**src/rtl/dma_wr_engine.sv**
```systemverilog
// Channel write-side DMA master: drains the data FIFO into bus write bursts
// of at most MAX_BURST beats and reports completion or error per command.
module dma_wr_engine #(
    parameter int unsigned DATA_WD   = 32,
    parameter int unsigned ADDR_WD   = 32,
    parameter int unsigned LEN_WD    = 16,
    parameter int unsigned MAX_BURST = 16
) (
    input  logic               clk_i,
    input  logic               rstn_i,
    input  logic               cmd_valid_i,
    output logic               cmd_ready_o,
    input  logic [ADDR_WD-1:0] cmd_addr_i,
    input  logic [LEN_WD-1:0]  cmd_len_i,
    input  logic               fifo_valid_i,
    input  logic [DATA_WD-1:0] fifo_data_i,
    output logic               fifo_ready_o,
    output logic               aw_valid_o,
    input  logic               aw_ready_i,
    output logic [ADDR_WD-1:0] aw_addr_o,
    output logic [7:0]         aw_len_o,
    output logic               w_valid_o,
    input  logic               w_ready_i,
    output logic [DATA_WD-1:0] w_data_o,
    output logic               w_last_o,
    input  logic               b_valid_i,
    output logic               b_ready_o,
    input  logic [1:0]         b_resp_i,
    output logic               done_o,
    output logic               err_o
);

    localparam int unsigned ADDR_LSB = $clog2(DATA_WD / 8);
    // Counter width must hold both a full burst (up to 256) and the remaining length.
    localparam int unsigned CNT_WD   = (LEN_WD > 9) ? LEN_WD : 9;
    localparam logic [ADDR_WD-1:0] ALIGN_MASK = ~ADDR_WD'((64'd1 << ADDR_LSB) - 64'd1);

    typedef enum logic [2:0] {
        S_IDLE,
        S_AW,
        S_W,
        S_B,
        S_DONE
    } state_e;

    state_e              state_q, state_d;
    logic [ADDR_WD-1:0]  addr_q, addr_d;
    logic [LEN_WD-1:0]   rem_q, rem_d;
    logic [CNT_WD-1:0]   beat_q, beat_d;
    logic                err_q, err_d;
    logic [CNT_WD-1:0]   burst_c;
    logic                last_c;

    // Current burst size; rem_q only changes in B, so this is stable across AW and W.
    assign burst_c = (CNT_WD'(rem_q) >= CNT_WD'(MAX_BURST)) ? CNT_WD'(MAX_BURST)
                                                            : CNT_WD'(rem_q);
    assign last_c  = (beat_q == (burst_c - CNT_WD'(1)));
    assign err_o   = err_q;

    always_ff @(posedge clk_i or negedge rstn_i) begin
        if (!rstn_i) begin
            state_q <= S_IDLE;
            addr_q  <= '0;
            rem_q   <= '0;
            beat_q  <= '0;
            err_q   <= 1'b0;
        end else begin
            state_q <= state_d;
            addr_q  <= addr_d;
            rem_q   <= rem_d;
            beat_q  <= beat_d;
            err_q   <= err_d;
        end
    end

    always_comb begin
        state_d      = state_q;
        addr_d       = addr_q;
        rem_d        = rem_q;
        beat_d       = beat_q;
        err_d        = err_q;
        cmd_ready_o  = 1'b0;
        aw_valid_o   = 1'b0;
        aw_addr_o    = '0;
        aw_len_o     = '0;
        w_valid_o    = 1'b0;
        w_data_o     = '0;
        w_last_o     = 1'b0;
        fifo_ready_o = 1'b0;
        b_ready_o    = 1'b0;
        done_o       = 1'b0;

        case (state_q)
            S_IDLE: begin
                cmd_ready_o = 1'b1;
                if (cmd_valid_i) begin
                    addr_d  = cmd_addr_i & ALIGN_MASK;
                    rem_d   = cmd_len_i;
                    beat_d  = '0;
                    err_d   = 1'b0;
                    state_d = (cmd_len_i == '0) ? S_DONE : S_AW;
                end
            end
            S_AW: begin
                aw_valid_o = 1'b1;
                aw_addr_o  = addr_q;
                aw_len_o   = 8'(burst_c - CNT_WD'(1));
                if (aw_ready_i) begin
                    beat_d  = '0;
                    state_d = S_W;
                end
            end
            S_W: begin
                // Zero-latency pass-through between FIFO and write channel.
                w_valid_o    = fifo_valid_i;
                fifo_ready_o = w_ready_i;
                w_data_o     = fifo_data_i;
                w_last_o     = last_c;
                if (fifo_valid_i && w_ready_i) begin
                    beat_d = beat_q + CNT_WD'(1);
                    if (last_c) begin
                        state_d = S_B;
                    end
                end
            end
            S_B: begin
                b_ready_o = 1'b1;
                if (b_valid_i) begin
                    if (b_resp_i != 2'd0) begin
                        err_d   = 1'b1;
                        state_d = S_DONE;
                    end else begin
                        rem_d   = rem_q - LEN_WD'(burst_c);
                        addr_d  = addr_q + (ADDR_WD'(burst_c) << ADDR_LSB);
                        state_d = (rem_q == LEN_WD'(burst_c)) ? S_DONE : S_AW;
                    end
                end
            end
            S_DONE: begin
                done_o  = 1'b1;
                state_d = S_IDLE;
            end
            default: begin
                state_d = S_IDLE;
            end
        endcase
    end

endmodule

```
**config.mk**
```make
export PLATFORM = asap7
export DESIGN_NAME = dma_wr_engine
export DESIGN_NICKNAME = d
export VERILOG_FILES = /design/src/rtl/dma_wr_engine.sv
export SDC_FILE = /design/constraint.sdc
export NUM_CORES = 1
export LEC_CHECK = 0
export BUFFER_PORTS_ARGS = -buffer_cell BUFx2_ASAP7_75t_R
export CAP_MARGIN = 20
export CORE_MARGIN = 1
export CORE_UTILIZATION = 54
export CORNER = BC
export CTS_BUF_LIST = BUFx8_ASAP7_75t_R BUFx16f_ASAP7_75t_R
export DETAILED_ROUTE_END_ITERATION = 8
export GPL_ROUTABILITY_DRIVEN = 1
export PLACE_DENSITY = 0.85
export REMOVE_ABC_BUFFERS = 1
export SETUP_SLACK_MARGIN = 15.0
export SYNTH_ARGS = -nofsm -noshare
export SYNTH_HDL_FRONTEND = slang
export SYNTH_SLANG_ARGS = --single-unit
```
**constraint.sdc**
```tcl
# times in ps, capacitances in fF
create_clock -name clk_i -period 370 [get_ports clk_i]
set_input_delay 74 -clock clk_i [delete_from_list [all_inputs] [get_ports clk_i]]
set_output_delay 74 -clock clk_i [all_outputs]
set_load 0.5 [all_outputs]
```
# After elaboration in Yosys (flattened, before gate mapping)
# Cells that the tools add are included.
[op_classes]
addsub = 4
magnitude_cmp = 1
n_eq_ne = 13
muxes = 36
n_reduce_logical = 10
[ops]
columns = ["cell", "n"]
rows = [
  ["two-way mux 32 bit", 5],
  ["two-way mux 16 bit", 7],
  ["case mux 32 bit (2 select lines)", 1],
  ["case mux 16 bit (3 select lines)", 1],
  ["adder 32 x 18 -> 32 bit", 1],
  ["equality test 16 bit", 2],
  ["case mux 16 bit (2 select lines)", 1],
  ["two-way mux 3 bit", 8],
  ["adder 16 x 1 -> 16 bit (second input constant)", 1],
  ["greater-or-equal comparator 16 x 5 -> 1 bit (second input constant)", 1],
  ["logical NOT 16 bit", 1],
  ["subtractor 16 x 1 -> 16 bit (second input constant)", 1],
  ["subtractor 16 bit", 1],
  ["inequality test 2 bit (second input constant)", 7],
  ["case mux 3 bit (4 select lines)", 1],
  ["AND reduction 4 bit", 3],
  ["two-way mux 1 bit", 10],
  ["two-way mux 8 bit", 1],
  ["equality test 3 x 2 -> 1 bit (second input constant)", 2],
  ["AND reduction 5 bit", 1],
  ["nonzero test 2 bit", 2],
  ["equality test 3 x 1 -> 1 bit (second input constant)", 1],
  ["equality test 3 bit (second input constant)", 1],
  ["logical NOT 3 bit", 1],
  ["other kinds (3)", 3],
]
[totals]
reg_bits = 68
in_bits = 89
out_inout_bits = 80
word_cells = 69

# Longest topological paths before layout
# Gate-level depths: netlist (run 1).
[logic_depth]
depth_word = 7
depth_mapped = 14
ltp_nobuf = 12

# Least setup slack after synthesis (run 1)
# No wires, ideal clock.
[synth_timing]
kind = "reg-to-reg"
startpoint = "reg rem_q[5]"
endpoint = "reg addr_q[28]"
setup_time_ps = 14.6
t_arrival_ps = 323.5
required_time_ps = 355.4
path_slack_ps = 31.8
stages_incl_launch_ff = 14
path_buffers = 1
synth_period_minus_slack_ps = 338.2
cell_sequence = "DFFASRHQNx1 -> AND4x1 -> BUFx3 -> NAND3x1 -> OR3x1 -> FAx1 -> INVx1 -> OR3x1 -> OA21x2 -> AO211x2 -> OR4x1 -> NOR2x1 -> AND4x1 -> OR3x1"
[synth_between]
elab_chain_cells = 6
[synth_lines]
columns = ["element", "line_no", "source"]
rows = [
  ["start, declared", "48", "logic [LEN_WD-1:0] rem_q, rem_d;"],
  ["start signal, assigned", "70", "rem_q <= rem_d;"],
  ["greater-or-equal comparator 16 x 5 -> 1 bit", "55", "assign burst_c = (CNT_WD'(rem_q) >= CNT_WD'(MAX_BURST)) ? CNT_WD'(MAX_BURST)"],
  ["two-way mux 16 bit *", "55", ""],
  ["adder 32 x 18 -> 32 bit *", "134", "addr_d = addr_q + (ADDR_WD'(burst_c) << ADDR_LSB);"],
  ["two-way mux 32 bit *", "129", "if (b_resp_i != 2'd0) begin"],
  ["two-way mux 32 bit *", "128", "if (b_valid_i) begin"],
  ["case mux 32 bit (2 select lines) *", "93", "case (state_q)"],
  ["end signal, assigned", "69", "addr_q <= addr_d;"],
  ["end, declared", "47", "logic [ADDR_WD-1:0] addr_q, addr_d;"],
]
# Every way passes the cells marked *; elsewhere a longest branch is shown, timed or not. The select of a mux whose other input is x is not followed.
# A chain may end at the register's enable or synchronous reset.

# Worst setup path after layout (run 1)
[layout_timing]
startpoint = "reg rem_q[6]"
endpoint = "out w_last_o"
[layout_between]
elab_chain_cells = 5
[layout_lines]
columns = ["element", "line_no", "source"]
rows = [
  ["greater-or-equal comparator 16 x 5 -> 1 bit", "55", ""],
  ["two-way mux 16 bit *", "55", ""],
  ["subtractor 16 x 1 -> 16 bit *", "-", ""],
  ["equality test 16 bit *", "57", "assign last_c = (beat_q == (burst_c - CNT_WD'(1)));"],
  ["two-way mux 1 bit *", "93", ""],
  ["end, declared", "25", "output logic w_last_o,"],
]
# Every way passes the cells marked *; elsewhere a longest branch is shown, timed or not.

==> impl_metrics.prom, run 1 <==
# TYPE chip_impl_metric gauge
chip_impl_info{name="run_status",value="complete, no violations"} 1
chip_impl_metric{name="yosysTopAreaCellShare",unit="%"} 33.8
chip_impl_info{name="hold_start",value="rem_q[12]"} 1
chip_impl_metric{name="power_leakage",unit="nW"} 49.1
chip_impl_metric{name="power_density",unit="mW/mm²"} 18700
chip_impl_metric{name="arrival",unit="ps"} 275
chip_impl_metric{name="fillerInstances",unit=""} 713
chip_impl_metric{name="clock_tree.htree_level_count",unit=""} 3
chip_impl_metric{name="clock_tree.buffer_depth",unit=""} 2
chip_impl_metric{name="finalClockSkew",unit="ps"} 2.41
chip_impl_info{name="clock-root-buffer",value="BUFx8_ASAP7_75t_R"} 1
chip_impl_metric{name="first_global_vias",unit=""} 6343
chip_impl_metric{name="critical_path.max_stage_delay",unit="ps"} 52
chip_impl_metric{name="initialDrtViolationCount",unit=""} 174
chip_impl_metric{name="final_antenna_net_count",unit=""} 0
chip_impl_metric{name="fin_tns_setup",unit="ps"} 0
chip_impl_metric{name="period_share",unit="%"} 94.3
chip_impl_metric{name="global_route_wire_length_before_repair",unit="µm"} 2980
chip_impl_metric{name="clkSlewWorstSetupHoldPaths",unit="ps"} 12
chip_impl_metric{name="gp_congestion",unit=""} 0.604
chip_impl_metric{name="grt_use_m4",unit="%"} 4.33
chip_impl_info{name="worstPathCellList",value="AND4x2, AND3x4, AND2x2, OA21x2, AND4x1, AND5x1, BUFx2"} 1
chip_impl_metric{name="insertion_delay",unit="ps"} 41
chip_impl_info{name="grt_most_used_layer",value="M2"} 1
chip_impl_info{name="critical_path.endpoint_type",value="output pin"} 1
chip_impl_metric{name="vdd_ir_drop_max",unit="µV"} 9080
chip_impl_metric{name="area.growth.synth_to_final",unit="%"} 24.0
chip_impl_metric{name="multi_input_comb_area",unit="µm²"} 43.1
chip_impl_info{name="source_of_the_worst_register_to_register_timing_path",value="rem_q[6]"} 1
chip_impl_metric{name="max_freq",unit="MHz"} 2870
chip_impl_metric{name="synthArstFlopShare",unit="%"} 100
chip_impl_info{name="startpoint_type",value="flip-flop"} 1
chip_impl_metric{name="grt.m3_usage",unit="%"} 23.5
chip_impl_metric{name="worstPathMaxFanout",unit=""} 9
chip_impl_info{name="synth_top_area_cell",value="DFFASRHQNx1_ASAP7_75t_R"} 1
chip_impl_metric{name="rows",unit=""} 43
chip_impl_info{name="layout.cells.most_common_list",value="BUFx2_ASAP7_75t_R (164), DFFASRHQNx1_ASAP7_75t_R (66), TIEHIx1_ASAP7_75t_R (66)"} 1
chip_impl_metric{name="post_drt_wl_per_cell",unit="µm"} 2.07
chip_impl_metric{name="drc",unit=""} 0
chip_impl_metric{name="seq_area",unit="µm²"} 25.0
chip_impl_metric{name="slew_at_the_pin_closest_to_its_max_slew_limit",unit="ps"} 232
chip_impl_metric{name="setup_viol_count_final",unit=""} 0
chip_impl_metric{name="first_pass_iters",unit=""} 4
chip_impl_info{name="hp-class",value="flip-flop to flip-flop"} 1
chip_impl_metric{name="dr_total_vias",unit=""} 6683
chip_impl_metric{name="dp_slack",unit="ps"} 27.9
chip_impl_metric{name="final_nets",unit=""} 900
chip_impl_info{name="post_synth_main_area_contributors",value="DFFASRHQNx1_ASAP7_75t_R (34%), AND3x1_ASAP7_75t_R (7.8%), AO21x1_ASAP7_75t_R (7.0%)"} 1
chip_impl_metric{name="top_level_ports",unit=""} 169
chip_impl_metric{name="yosysSeqAreaShare",unit="%"} 33.8
chip_impl_metric{name="die_width",unit="µm"} 13.7
chip_impl_metric{name="critPathBufInv",unit=""} 1
chip_impl_metric{name="worst_slew_margin_rel",unit="%"} 27.5
chip_impl_metric{name="yosys.cell_types.count",unit=""} 38
chip_impl_metric{name="max_cap_violations",unit=""} 0
chip_impl_metric{name="number_of_post_cts_setup_repair_buffers",unit=""} 0
chip_impl_metric{name="final-hold-violation-count",unit=""} 0
chip_impl_metric{name="cts.hold.buffers_added",unit=""} 0
chip_impl_info{name="crit_slowest_cell",value="DFFASRHQNx1_ASAP7_75t_R"} 1
chip_impl_metric{name="grt_max_degree",unit=""} 67
chip_impl_metric{name="r2r_setup_slack",unit="ps"} 29
chip_impl_metric{name="effective_utilization_at_floorplan",unit="%"} 54.7
chip_impl_metric{name="worst_ep_required_time",unit="ps"} 296
chip_impl_info{name="cp_top_family",value="simple AND/OR/NAND/NOR gates"} 1
chip_impl_metric{name="timing_max_transition_violations_final",unit=""} 0
chip_impl_metric{name="antenna_cells",unit=""} 0
chip_impl_info{name="timing.rr.end",value="addr_q[28]"} 1
chip_impl_metric{name="worst_hold_path.num_cells",unit=""} 1
chip_impl_metric{name="drive_gt1_share",unit="%"} 37.7
chip_impl_metric{name="yosysWarningCount",unit=""} 1
chip_impl_metric{name="numCtsBuffers",unit=""} 9
chip_impl_metric{name="synth.ff_latch_count",unit=""} 66
chip_impl_info{name="timing.hold.worst_endpoint",value="rem_q[12]"} 1
chip_impl_metric{name="grt_use_total",unit="%"} 11.9
chip_impl_metric{name="post-route-worst-setup-slack",unit="ps"} 21.0
chip_impl_metric{name="routed_wirelength",unit="µm"} 1870
chip_impl_info{name="mostFrequentLayoutCell",value="BUFx2_ASAP7_75t_R"} 1
chip_impl_metric{name="fp.dieArea",unit="µm²"} 188
chip_impl_info{name="cts_tree",value="done"} 1
chip_impl_metric{name="floorplan.core_area",unit="µm²"} 135
chip_impl_metric{name="die_h",unit="µm"} 13.7
chip_impl_info{name="postSynth.topFlopCell",value="DFFASRHQNx1_ASAP7_75t_R"} 1
chip_impl_metric{name="postSynthAreaPerCell",unit="µm²"} 0.124
chip_impl_metric{name="post_synth_instance_area",unit="µm²"} 74.0
chip_impl_metric{name="globalRoutem2Util",unit="%"} 26.0
chip_impl_metric{name="syn_inst",unit=""} 599
chip_impl_metric{name="via_per_inst",unit=""} 7.42
chip_impl_metric{name="timing.reg2reg.worst_path_depth",unit=""} 12
chip_impl_metric{name="post-layout-total-power",unit="mW"} 1.72
chip_impl_metric{name="hpwl",unit="µm"} 1410
chip_impl_metric{name="gr-total-overflow",unit=""} 0
chip_impl_info{name="classification_of_the_worst_setup_path",value="flip-flop to output pin"} 1
chip_impl_info{name="rsz0062_at_grt",value="no"} 1
chip_impl_metric{name="cts_num_sinks",unit=""} 66
chip_impl_metric{name="period_minus_slack",unit="ps"} 349
chip_impl_metric{name="io_buffers",unit=""} 164
[sequential cells by signal, indices dropped and copies added, names as in the netlist]
name     count
rem_q       16
beat_q      16
addr_q      30
err_o        1
state_q      3
[cells in the mapped netlist (2+ instances only)]
master	number
BUFx6f_ASAP7_75t_R	2
AND2x2_ASAP7_75t_R	49
BUFx3_ASAP7_75t_R	4
OR4x1_ASAP7_75t_R	13
AOI211x1_ASAP7_75t_R	2
NAND2x1_ASAP7_75t_R	30
AO32x1_ASAP7_75t_R	25
OR5x1_ASAP7_75t_R	8
AND4x1_ASAP7_75t_R	12
OR2x2_ASAP7_75t_R	15
OAI21x1_ASAP7_75t_R	19
AOI22x1_ASAP7_75t_R	5
AO221x1_ASAP7_75t_R	8
OA21x2_ASAP7_75t_R	19
OR3x1_ASAP7_75t_R	28
OA211x2_ASAP7_75t_R	7
AOI21x1_ASAP7_75t_R	6
DFFASRHQNx1_ASAP7_75t_R	66
XNOR2x2_ASAP7_75t_R	6
INVx1_ASAP7_75t_R	60
XOR2x2_ASAP7_75t_R	6
AND3x1_ASAP7_75t_R	66
OAI22x1_ASAP7_75t_R	2
NOR3x1_ASAP7_75t_R	3
INVx2_ASAP7_75t_R	2
BUFx2_ASAP7_75t_R	38
AO21x1_ASAP7_75t_R	59
NOR2x1_ASAP7_75t_R	22
AND5x1_ASAP7_75t_R	8
[metrics by stage]
stage	area [µm²]	instances	utilization, %	hold slack [ps]
3_5_place_dp	89.2	885	65.8	41.6
6_report	91.8	901	67.8	41.6
5_1_grt	91.8	901	67.8	43.0
3_3_place_gp	89.2	885	65.8	40.4
4_1_cts	91.5	901	67.6	41.8
2_1_floorplan	73.5	621	-	39.0
[worst max-delay path by stage]
| stage | start | endpoint | slack, ps | cells past startpoint |
|---|---|---|---|---|
| after CTS | rem_q[11] | w_last_o | 15 | 8 |
| after global routing | rem_q[13] | w_last_o | 15 | 8 |
| after global placement | rem_q[6] | addr_q[28] | 30 | 12 |
| after detailed placement | rem_q[6] | addr_q[28] | 28 | 12 |
| after floorplan | rem_q[4] | addr_q[28] | 23 | 12 |
| final | rem_q[6] | w_last_o | 21 | 7 |
[metal layers]
layer / routed length, µm / up-vias / part of all wire (%)
M1: - / 2484 / -
M2: 596 / 3498 / 32
M3: 910 / 610 / 49
M4: 273 / 91 / 15
M5: 86 / 0 / 4.6
M6: 0 / 0 / 0
M7: 0 / - / 0
[cell families (layout without fill, tap and decap cells)]
logic type	Yosys count	count (layout)	share of synthesized area, %
other	2	68	0.118
adders and majority gates	1	1	0.276
and+or+nand+nor	256	256	31.9
AOI/OAI and AO/OA	156	156	23.0
xor gates and xnor gates	12	12	2.60
DFF	66	66	33.8
buffers and inverters	106	256	8.31
[area by class of cell]
class                   count  share of cell area, %
multi-input cells         425                   46.9
flip-flops and latches     66                   27.3
repair buffers            178                   14.4
tie cells                  68                   3.24
inverters                  62                   3.00
well taps                  86                   2.73
clock buffers              10                   1.91
clock inverters             6                  0.540
[what timing repair did]
item | 4_1_cts | 5_1_grt
pin swaps | 0 | 0
hold endpoints to repair | 0 | 0
setup endpoints to repair | 1 | 15
resized for setup | 3 | 3
[power breakdown]
part	leakage [nW]	switching, mW	internal, mW
registers	7.33	0.137	0.387
logic	39.8	0.487	0.461
clock network	1.88	0.116	0.131
Note: power is estimated with default switching activity, not from simulation.
==> run 2, diff against run 1 <==
CORE_UTILIZATION = 49   (was 54)
PLACE_DENSITY = 0.82   (was 0.85)
clock period = 280 ps   (was 370 ps; I/O delays follow)
==> impl_metrics.prom, run 2 (synthesis results as in run 1) <==
# TYPE chip_impl_metric gauge
chip_impl_metric{name="clkSlewWorstSetupHoldPaths",unit="ps"} 12
chip_impl_metric{name="area.growth.synth_to_final",unit="%"} 42.5
chip_impl_metric{name="max_cap_violations",unit=""} 0
chip_impl_metric{name="rows",unit=""} 45
chip_impl_metric{name="first_pass_iters",unit=""} 4
chip_impl_info{name="run_status",value="complete, but fails checks"} 1
chip_impl_metric{name="fin_tns_setup",unit="ps"} -310
chip_impl_info{name="cp_top_family",value="simple AND/OR/NAND/NOR gates"} 1
chip_impl_metric{name="gp_congestion",unit=""} 0.621
chip_impl_metric{name="dpl-instance-area",unit="µm²"} 94.5
chip_impl_metric{name="routed_wirelength",unit="µm"} 2110
chip_impl_info{name="startpoint_type",value="flip-flop"} 1
chip_impl_info{name="critical_path.endpoint_type",value="output pin"} 1
chip_impl_metric{name="critPathBufInv",unit=""} 3
chip_impl_metric{name="effective_utilization_at_floorplan",unit="%"} 49.7
chip_impl_metric{name="max_freq",unit="MHz"} 3070
chip_impl_info{name="grt_most_used_layer",value="M2"} 1
chip_impl_info{name="clock-root-buffer",value="BUFx8_ASAP7_75t_R"} 1
chip_impl_metric{name="drc",unit=""} 0
chip_impl_metric{name="io_buffers",unit=""} 164
chip_impl_info{name="failed_checks",value="setup timing"} 1
chip_impl_metric{name="finalClockSkew",unit="ps"} 2.17
chip_impl_metric{name="grt_use_total",unit="%"} 12.0
chip_impl_metric{name="cts.hold.buffers_added",unit=""} 0
chip_impl_metric{name="die_width",unit="µm"} 14.3
chip_impl_metric{name="post_drt_wl_per_cell",unit="µm"} 2.11
chip_impl_metric{name="globalRoutem2Util",unit="%"} 25.8
chip_impl_metric{name="dr_total_vias",unit=""} 7297
chip_impl_metric{name="worst_ep_required_time",unit="ps"} 224
chip_impl_metric{name="power_leakage",unit="nW"} 65.6
chip_impl_metric{name="seq_area",unit="µm²"} 25.0
chip_impl_metric{name="setup_viol_count_final",unit=""} 19
chip_impl_metric{name="insertion_delay",unit="ps"} 41
chip_impl_metric{name="initialDrtViolationCount",unit=""} 202
chip_impl_metric{name="arrival",unit="ps"} 269
chip_impl_metric{name="timing.reg2reg.worst_path_depth",unit=""} 13
chip_impl_info{name="timing.critical_path.mode_cell",value="BUFx3_ASAP7_75t_R"} 1
chip_impl_metric{name="grt_max_degree",unit=""} 67
chip_impl_metric{name="r2r_setup_slack",unit="ps"} -44
chip_impl_metric{name="final_standard_cell_area_without_fillers",unit="µm²"} 105
chip_impl_info{name="worstPathCellList",value="AND5x2, BUFx3, AND3x4, BUFx6f, NAND2x2, XNOR2x2, AND4x1, AND5x1, BUFx3"} 1
chip_impl_info{name="classification_of_the_worst_setup_path",value="flip-flop to output pin"} 1
chip_impl_metric{name="cts_num_sinks",unit=""} 66
chip_impl_metric{name="grt.m3_usage",unit="%"} 24.9
chip_impl_metric{name="grt_use_m4",unit="%"} 5.11
chip_impl_metric{name="post_layout_nonfiller_instances",unit=""} 998
chip_impl_metric{name="vdd_ir_drop_max",unit="µV"} 8650
chip_impl_metric{name="hpwl",unit="µm"} 1550
chip_impl_metric{name="dp_slack",unit="ps"} -45.0
chip_impl_metric{name="drive_gt1_share",unit="%"} 44.9
chip_impl_metric{name="first_global_vias",unit=""} 6727
chip_impl_metric{name="gr-total-overflow",unit=""} 0
chip_impl_metric{name="final_antenna_net_count",unit=""} 0
chip_impl_metric{name="power_density",unit="mW/mm²"} 25600
chip_impl_info{name="rsz0062_at_grt",value="yes"} 1
chip_impl_metric{name="numCtsBuffers",unit=""} 9
chip_impl_metric{name="period_minus_slack",unit="ps"} 325
chip_impl_metric{name="antenna_cells",unit=""} 0
chip_impl_metric{name="die_h",unit="µm"} 14.3
chip_impl_info{name="mostFrequentLayoutCell",value="BUFx2_ASAP7_75t_R"} 1
chip_impl_metric{name="final-hold-violation-count",unit=""} 0
chip_impl_metric{name="clock_tree.htree_level_count",unit=""} 3
chip_impl_metric{name="multi_input_comb_area",unit="µm²"} 45.7
chip_impl_info{name="largest-register",value="addr_q"} 1
chip_impl_metric{name="top_level_ports",unit=""} 169
chip_impl_metric{name="post-route-worst-setup-slack",unit="ps"} -45.5
chip_impl_metric{name="period_share",unit="%"} 116
chip_impl_info{name="cts_tree",value="done"} 1
chip_impl_metric{name="slew_at_the_pin_closest_to_its_max_slew_limit",unit="ps"} 121
chip_impl_metric{name="clock_tree.buffer_depth",unit=""} 2
chip_impl_metric{name="timing_max_transition_violations_final",unit=""} 0
chip_impl_info{name="layout_top_registers",value="addr_q (30), beat_q (16), rem_q (16)"} 1
chip_impl_info{name="crit_slowest_cell",value="DFFASRHQNx1_ASAP7_75t_R"} 1
chip_impl_metric{name="worstPathMaxFanout",unit=""} 5
chip_impl_info{name="hp-class",value="input port to async pin"} 1
chip_impl_info{name="timing.rr.end",value="addr_q[28]"} 1
chip_impl_metric{name="global_route_wire_length_before_repair",unit="µm"} 3240
chip_impl_metric{name="max_ffs_per_register",unit=""} 30
chip_impl_metric{name="worst_slew_margin_rel",unit="%"} 62.3
chip_impl_metric{name="final_nets",unit=""} 993
chip_impl_info{name="layout.cells.most_common_list",value="BUFx2_ASAP7_75t_R (130), BUFx3_ASAP7_75t_R (111), DFFASRHQNx1_ASAP7_75t_R (66), TIEHIx1_ASAP7_75t_R (66), AND3x1_ASAP7_75t_R (62)"} 1
chip_impl_metric{name="critical_path.max_stage_delay",unit="ps"} 44
chip_impl_metric{name="floorplan.core_area",unit="µm²"} 149
chip_impl_metric{name="fillerInstances",unit=""} 651
chip_impl_metric{name="via_per_inst",unit=""} 7.31
chip_impl_metric{name="place_inst",unit=""} 947
chip_impl_info{name="source_of_the_worst_register_to_register_timing_path",value="rem_q[8]"} 1
chip_impl_metric{name="fp.dieArea",unit="µm²"} 204
run 2: per-stage QoR:
stage | utilization, % | power [mW] | hold WS (ps)
3_5_place_dp | 63.5 | 2.08 | 44.9
5_1_grt | 70.8 | 2.77 | 29.5
4_1_cts | 67.7 | 2.49 | 30.2
6_report | 70.8 | 2.70 | 29.0
3_3_place_gp | 63.5 | 2.05 | 44.5
2_1_floorplan | - | 1.59 | 39.0
run 2: timing repair:
action | in CTS | in global routing
pin swaps | 32 | 25
resized for setup | 48 | 84
cloned | 3 | 1
endpoints found under the hold margin | 0 | 0
setup buffers | 20 | 11
endpoints found under the setup margin | 66 | 85
run 2: final cells by class:
class	count	area share, %
clock inverters	6	0.290
repair buffers	271	22.9
multi-input cells	425	43.4
well taps	90	2.49
flip-flops and latches	66	23.7
inverters	62	2.71
clock buffers	10	1.66
tie cells	68	2.82
run 2: worst max path at each step:
stage                     startpoint         end  slack, ps  cells after the start
after CTS                  rem_q[13]    w_last_o        -40                      9
final                       rem_q[8]    w_last_o        -45                      9
after detailed placement   rem_q[14]  addr_q[28]        -45                     12
after global routing        rem_q[7]    w_last_o        -50                      9
after global placement     rem_q[14]  addr_q[28]        -38                     12
after floorplan             rem_q[4]  addr_q[28]        -67                     12
run 2: power breakdown:
group | total (mW) | switching [mW] | internal, mW
clock network | 0.300 | 0.134 | 0.166
logic | 1.74 | 0.819 | 0.925
registers | 0.651 | 0.140 | 0.511
total | 2.70 | 1.09 | 1.60
run 2: routing by layer:
| layer | vias to the layer above | routed length [µm] |
|---|---|---|
| M3 | 651 | 1070 |
| M5 | 0 | 54 |
| M1 | 2668 | - |
| M2 | 3899 | 657 |
| M6 | 0 | 0 |
| M4 | 79 | 324 |
| M7 | - | 0 |
==> run 3, diff against run 2 <==
CORE_UTILIZATION = 54   (was 49)
PLACE_DENSITY = 0.85   (was 0.82)
clock period = 340 ps   (was 280 ps; I/O delays follow)
==> impl_metrics.prom, run 3 (synthesis results as in run 1) <==
# TYPE chip_impl_metric gauge
chip_impl_metric{name="place_inst",unit=""} 900
chip_impl_metric{name="power_leakage",unit="nW"} 52.3
chip_impl_metric{name="effective_utilization_at_floorplan",unit="%"} 54.7
chip_impl_metric{name="route.layer.m2.wl",unit="µm"} 609
chip_impl_metric{name="worst_ep_required_time",unit="ps"} 272
chip_impl_info{name="critPathCapture",value="w_last_o"} 1
chip_impl_metric{name="via_per_inst",unit=""} 7.34
chip_impl_metric{name="first_pass_iters",unit=""} 4
chip_impl_metric{name="io_buffers",unit=""} 164
chip_impl_info{name="layout_top_registers",value="addr_q (30), beat_q (16), rem_q (16)"} 1
chip_impl_metric{name="global_route_wire_length_before_repair",unit="µm"} 3040
chip_impl_metric{name="fp.dieArea",unit="µm²"} 188
chip_impl_metric{name="clock_tree.buffer_depth",unit=""} 2
chip_impl_metric{name="power_density",unit="mW/mm²"} 20500
chip_impl_metric{name="max_cap_violations",unit=""} 0
chip_impl_metric{name="worstPathMaxFanout",unit=""} 5
chip_impl_metric{name="final_nets",unit=""} 930
chip_impl_metric{name="area.growth.synth_to_final",unit="%"} 28.1
chip_impl_info{name="rsz0062_at_grt",value="yes"} 1
chip_impl_metric{name="die_h",unit="µm"} 13.7
chip_impl_metric{name="period_share",unit="%"} 95.8
chip_impl_metric{name="antenna_cells",unit=""} 0
chip_impl_info{name="layout.cells.most_common_list",value="BUFx2_ASAP7_75t_R (163), DFFASRHQNx1_ASAP7_75t_R (66), TIEHIx1_ASAP7_75t_R (66)"} 1
chip_impl_metric{name="clock_tree.htree_level_count",unit=""} 3
chip_impl_metric{name="arrival",unit="ps"} 258
chip_impl_info{name="cts_tree",value="done"} 1
chip_impl_metric{name="grt_max_degree",unit=""} 57
chip_impl_metric{name="hpwl",unit="µm"} 1440
chip_impl_metric{name="finalClockSkew",unit="ps"} 2.60
chip_impl_metric{name="grt_use_total",unit="%"} 12.2
chip_impl_metric{name="max_freq",unit="MHz"} 3070
chip_impl_metric{name="m4_length",unit="µm"} 283
chip_impl_metric{name="post_drt_wl_per_cell",unit="µm"} 2.05
chip_impl_metric{name="final-hold-violation-count",unit=""} 0
chip_impl_info{name="largest-register",value="addr_q"} 1
chip_impl_metric{name="post-layout-total-power",unit="mW"} 1.94
chip_impl_metric{name="floorplan.core_area",unit="µm²"} 135
chip_impl_metric{name="r2r_setup_slack",unit="ps"} 16
chip_impl_metric{name="drc",unit=""} 0
chip_impl_metric{name="max_ffs_per_register",unit=""} 30
chip_impl_metric{name="timing_max_transition_violations_final",unit=""} 0
chip_impl_metric{name="gr-total-overflow",unit=""} 0
chip_impl_metric{name="post_layout_nonfiller_instances",unit=""} 930
chip_impl_metric{name="vdd_ir_drop_max",unit="µV"} 9780
chip_impl_info{name="startpoint_type",value="flip-flop"} 1
chip_impl_metric{name="slew_at_the_pin_closest_to_its_max_slew_limit",unit="ps"} 150
chip_impl_metric{name="setup_viol_count_final",unit=""} 0
chip_impl_metric{name="cts_num_sinks",unit=""} 66
chip_impl_info{name="clock-root-buffer",value="BUFx8_ASAP7_75t_R"} 1
chip_impl_info{name="run_status",value="complete, no violations"} 1
chip_impl_metric{name="insertion_delay",unit="ps"} 41
chip_impl_info{name="critical_path.endpoint_type",value="output pin"} 1
chip_impl_metric{name="layout.core_utilization",unit="%"} 70.0
chip_impl_metric{name="numCtsBuffers",unit=""} 9
chip_impl_metric{name="final_antenna_net_count",unit=""} 0
chip_impl_metric{name="period_minus_slack",unit="ps"} 326
chip_impl_info{name="hp-class",value="input port to async pin"} 1
chip_impl_metric{name="wl_m3",unit="µm"} 923
chip_impl_metric{name="dr_total_vias",unit=""} 6824
chip_impl_metric{name="top_level_ports",unit=""} 169
chip_impl_metric{name="fin_tns_setup",unit="ps"} 0
chip_impl_metric{name="initialDrtViolationCount",unit=""} 148
chip_impl_info{name="top_signal_layer_used",value="M5"} 1
chip_impl_metric{name="timing.reg2reg.worst_path_depth",unit=""} 12
chip_impl_info{name="mostFrequentLayoutCell",value="BUFx2_ASAP7_75t_R"} 1
chip_impl_info{name="classification_of_the_worst_setup_path",value="flip-flop to output pin"} 1
chip_impl_metric{name="worst_slew_margin_rel",unit="%"} 53.2
chip_impl_metric{name="routed_wirelength",unit="µm"} 1910
chip_impl_info{name="timing.rr.end",value="addr_q[28]"} 1
chip_impl_metric{name="cts.hold.buffers_added",unit=""} 0
chip_impl_info{name="timing.critical_path.from",value="rem_q[7]"} 1
chip_impl_metric{name="rows",unit=""} 43
chip_impl_metric{name="drive_gt1_share",unit="%"} 39.6
chip_impl_metric{name="gp_congestion",unit=""} 0.607
chip_impl_metric{name="clkSlewWorstSetupHoldPaths",unit="ps"} 11
chip_impl_metric{name="die_width",unit="µm"} 13.7
chip_impl_info{name="source_of_the_worst_register_to_register_timing_path",value="rem_q[7]"} 1
chip_impl_metric{name="first_global_vias",unit=""} 6428
run 3: cell type report:
type	count	area [µm²]
Timing Repair Buffer	207	15.7
Clock buffer	13	2.27
Clock inverter	2	0.131
Inverter	62	2.74
Fill cell	700	40.6
Tap cell	86	2.51
Multi-Input combinational cell	426	43.4
Sequential cell	66	25.0
Tie cell	68	2.97
run 3: per-stage QoR:
stage | area [µm²] | hold WS, ps | setup slack (ps)
after floorplan | 73.5 | 39.0 | -6.82
after global routing | 94.8 | 28.1 | 10.4
final | 94.8 | 27.7 | 14.1
after global placement | 90.5 | 40.4 | 13.3
after CTS | 94.1 | 28.0 | 14.6
after detailed placement | 90.5 | 41.4 | 7.51
run 3: layer usage:
metal	up-vias	track usage [%]
M1	2546	-
M2	3577	26.6
M3	604	24.2
M4	97	4.35
M5	0	4.50
M6	0	0
M7	-	0
run 3: worst min path at each step:
stage / to / cells after the start
after floorplan: rem_q[12] / 1
after global placement: rem_q[12] / 1
after detailed placement: rem_q[12] / 1
after CTS: addr_q[31] / 1
after global routing: addr_q[31] / 1
final: addr_q[29] / 1
run 3: timing repair:
item | CTS | global route
gates resized for setup | 10 | 0
pin swaps | 6 | 12
setup buffers | 6 | 8
setup endpoints to repair | 5 | 5
cloned | 1 | 0
run 3: power by group:
group / internal [mW] / switching, mW
sequential: 0.421 / 0.135
clock: 0.174 / 0.110
combinational: 0.544 / 0.560
run 3: worst max-delay path, stage by stage (launching register included):
cell and delay, ps:
DFFASRHQNx1_ASAP7_75t_R 48, AND4x2_ASAP7_75t_R 36, AND3x4_ASAP7_75t_R 28, AND2x4_ASAP7_75t_R 16, XNOR2x2_ASAP7_75t_R 20, AND4x1_ASAP7_75t_R 24, AND5x1_ASAP7_75t_R 29, BUFx3_ASAP7_75t_R 14
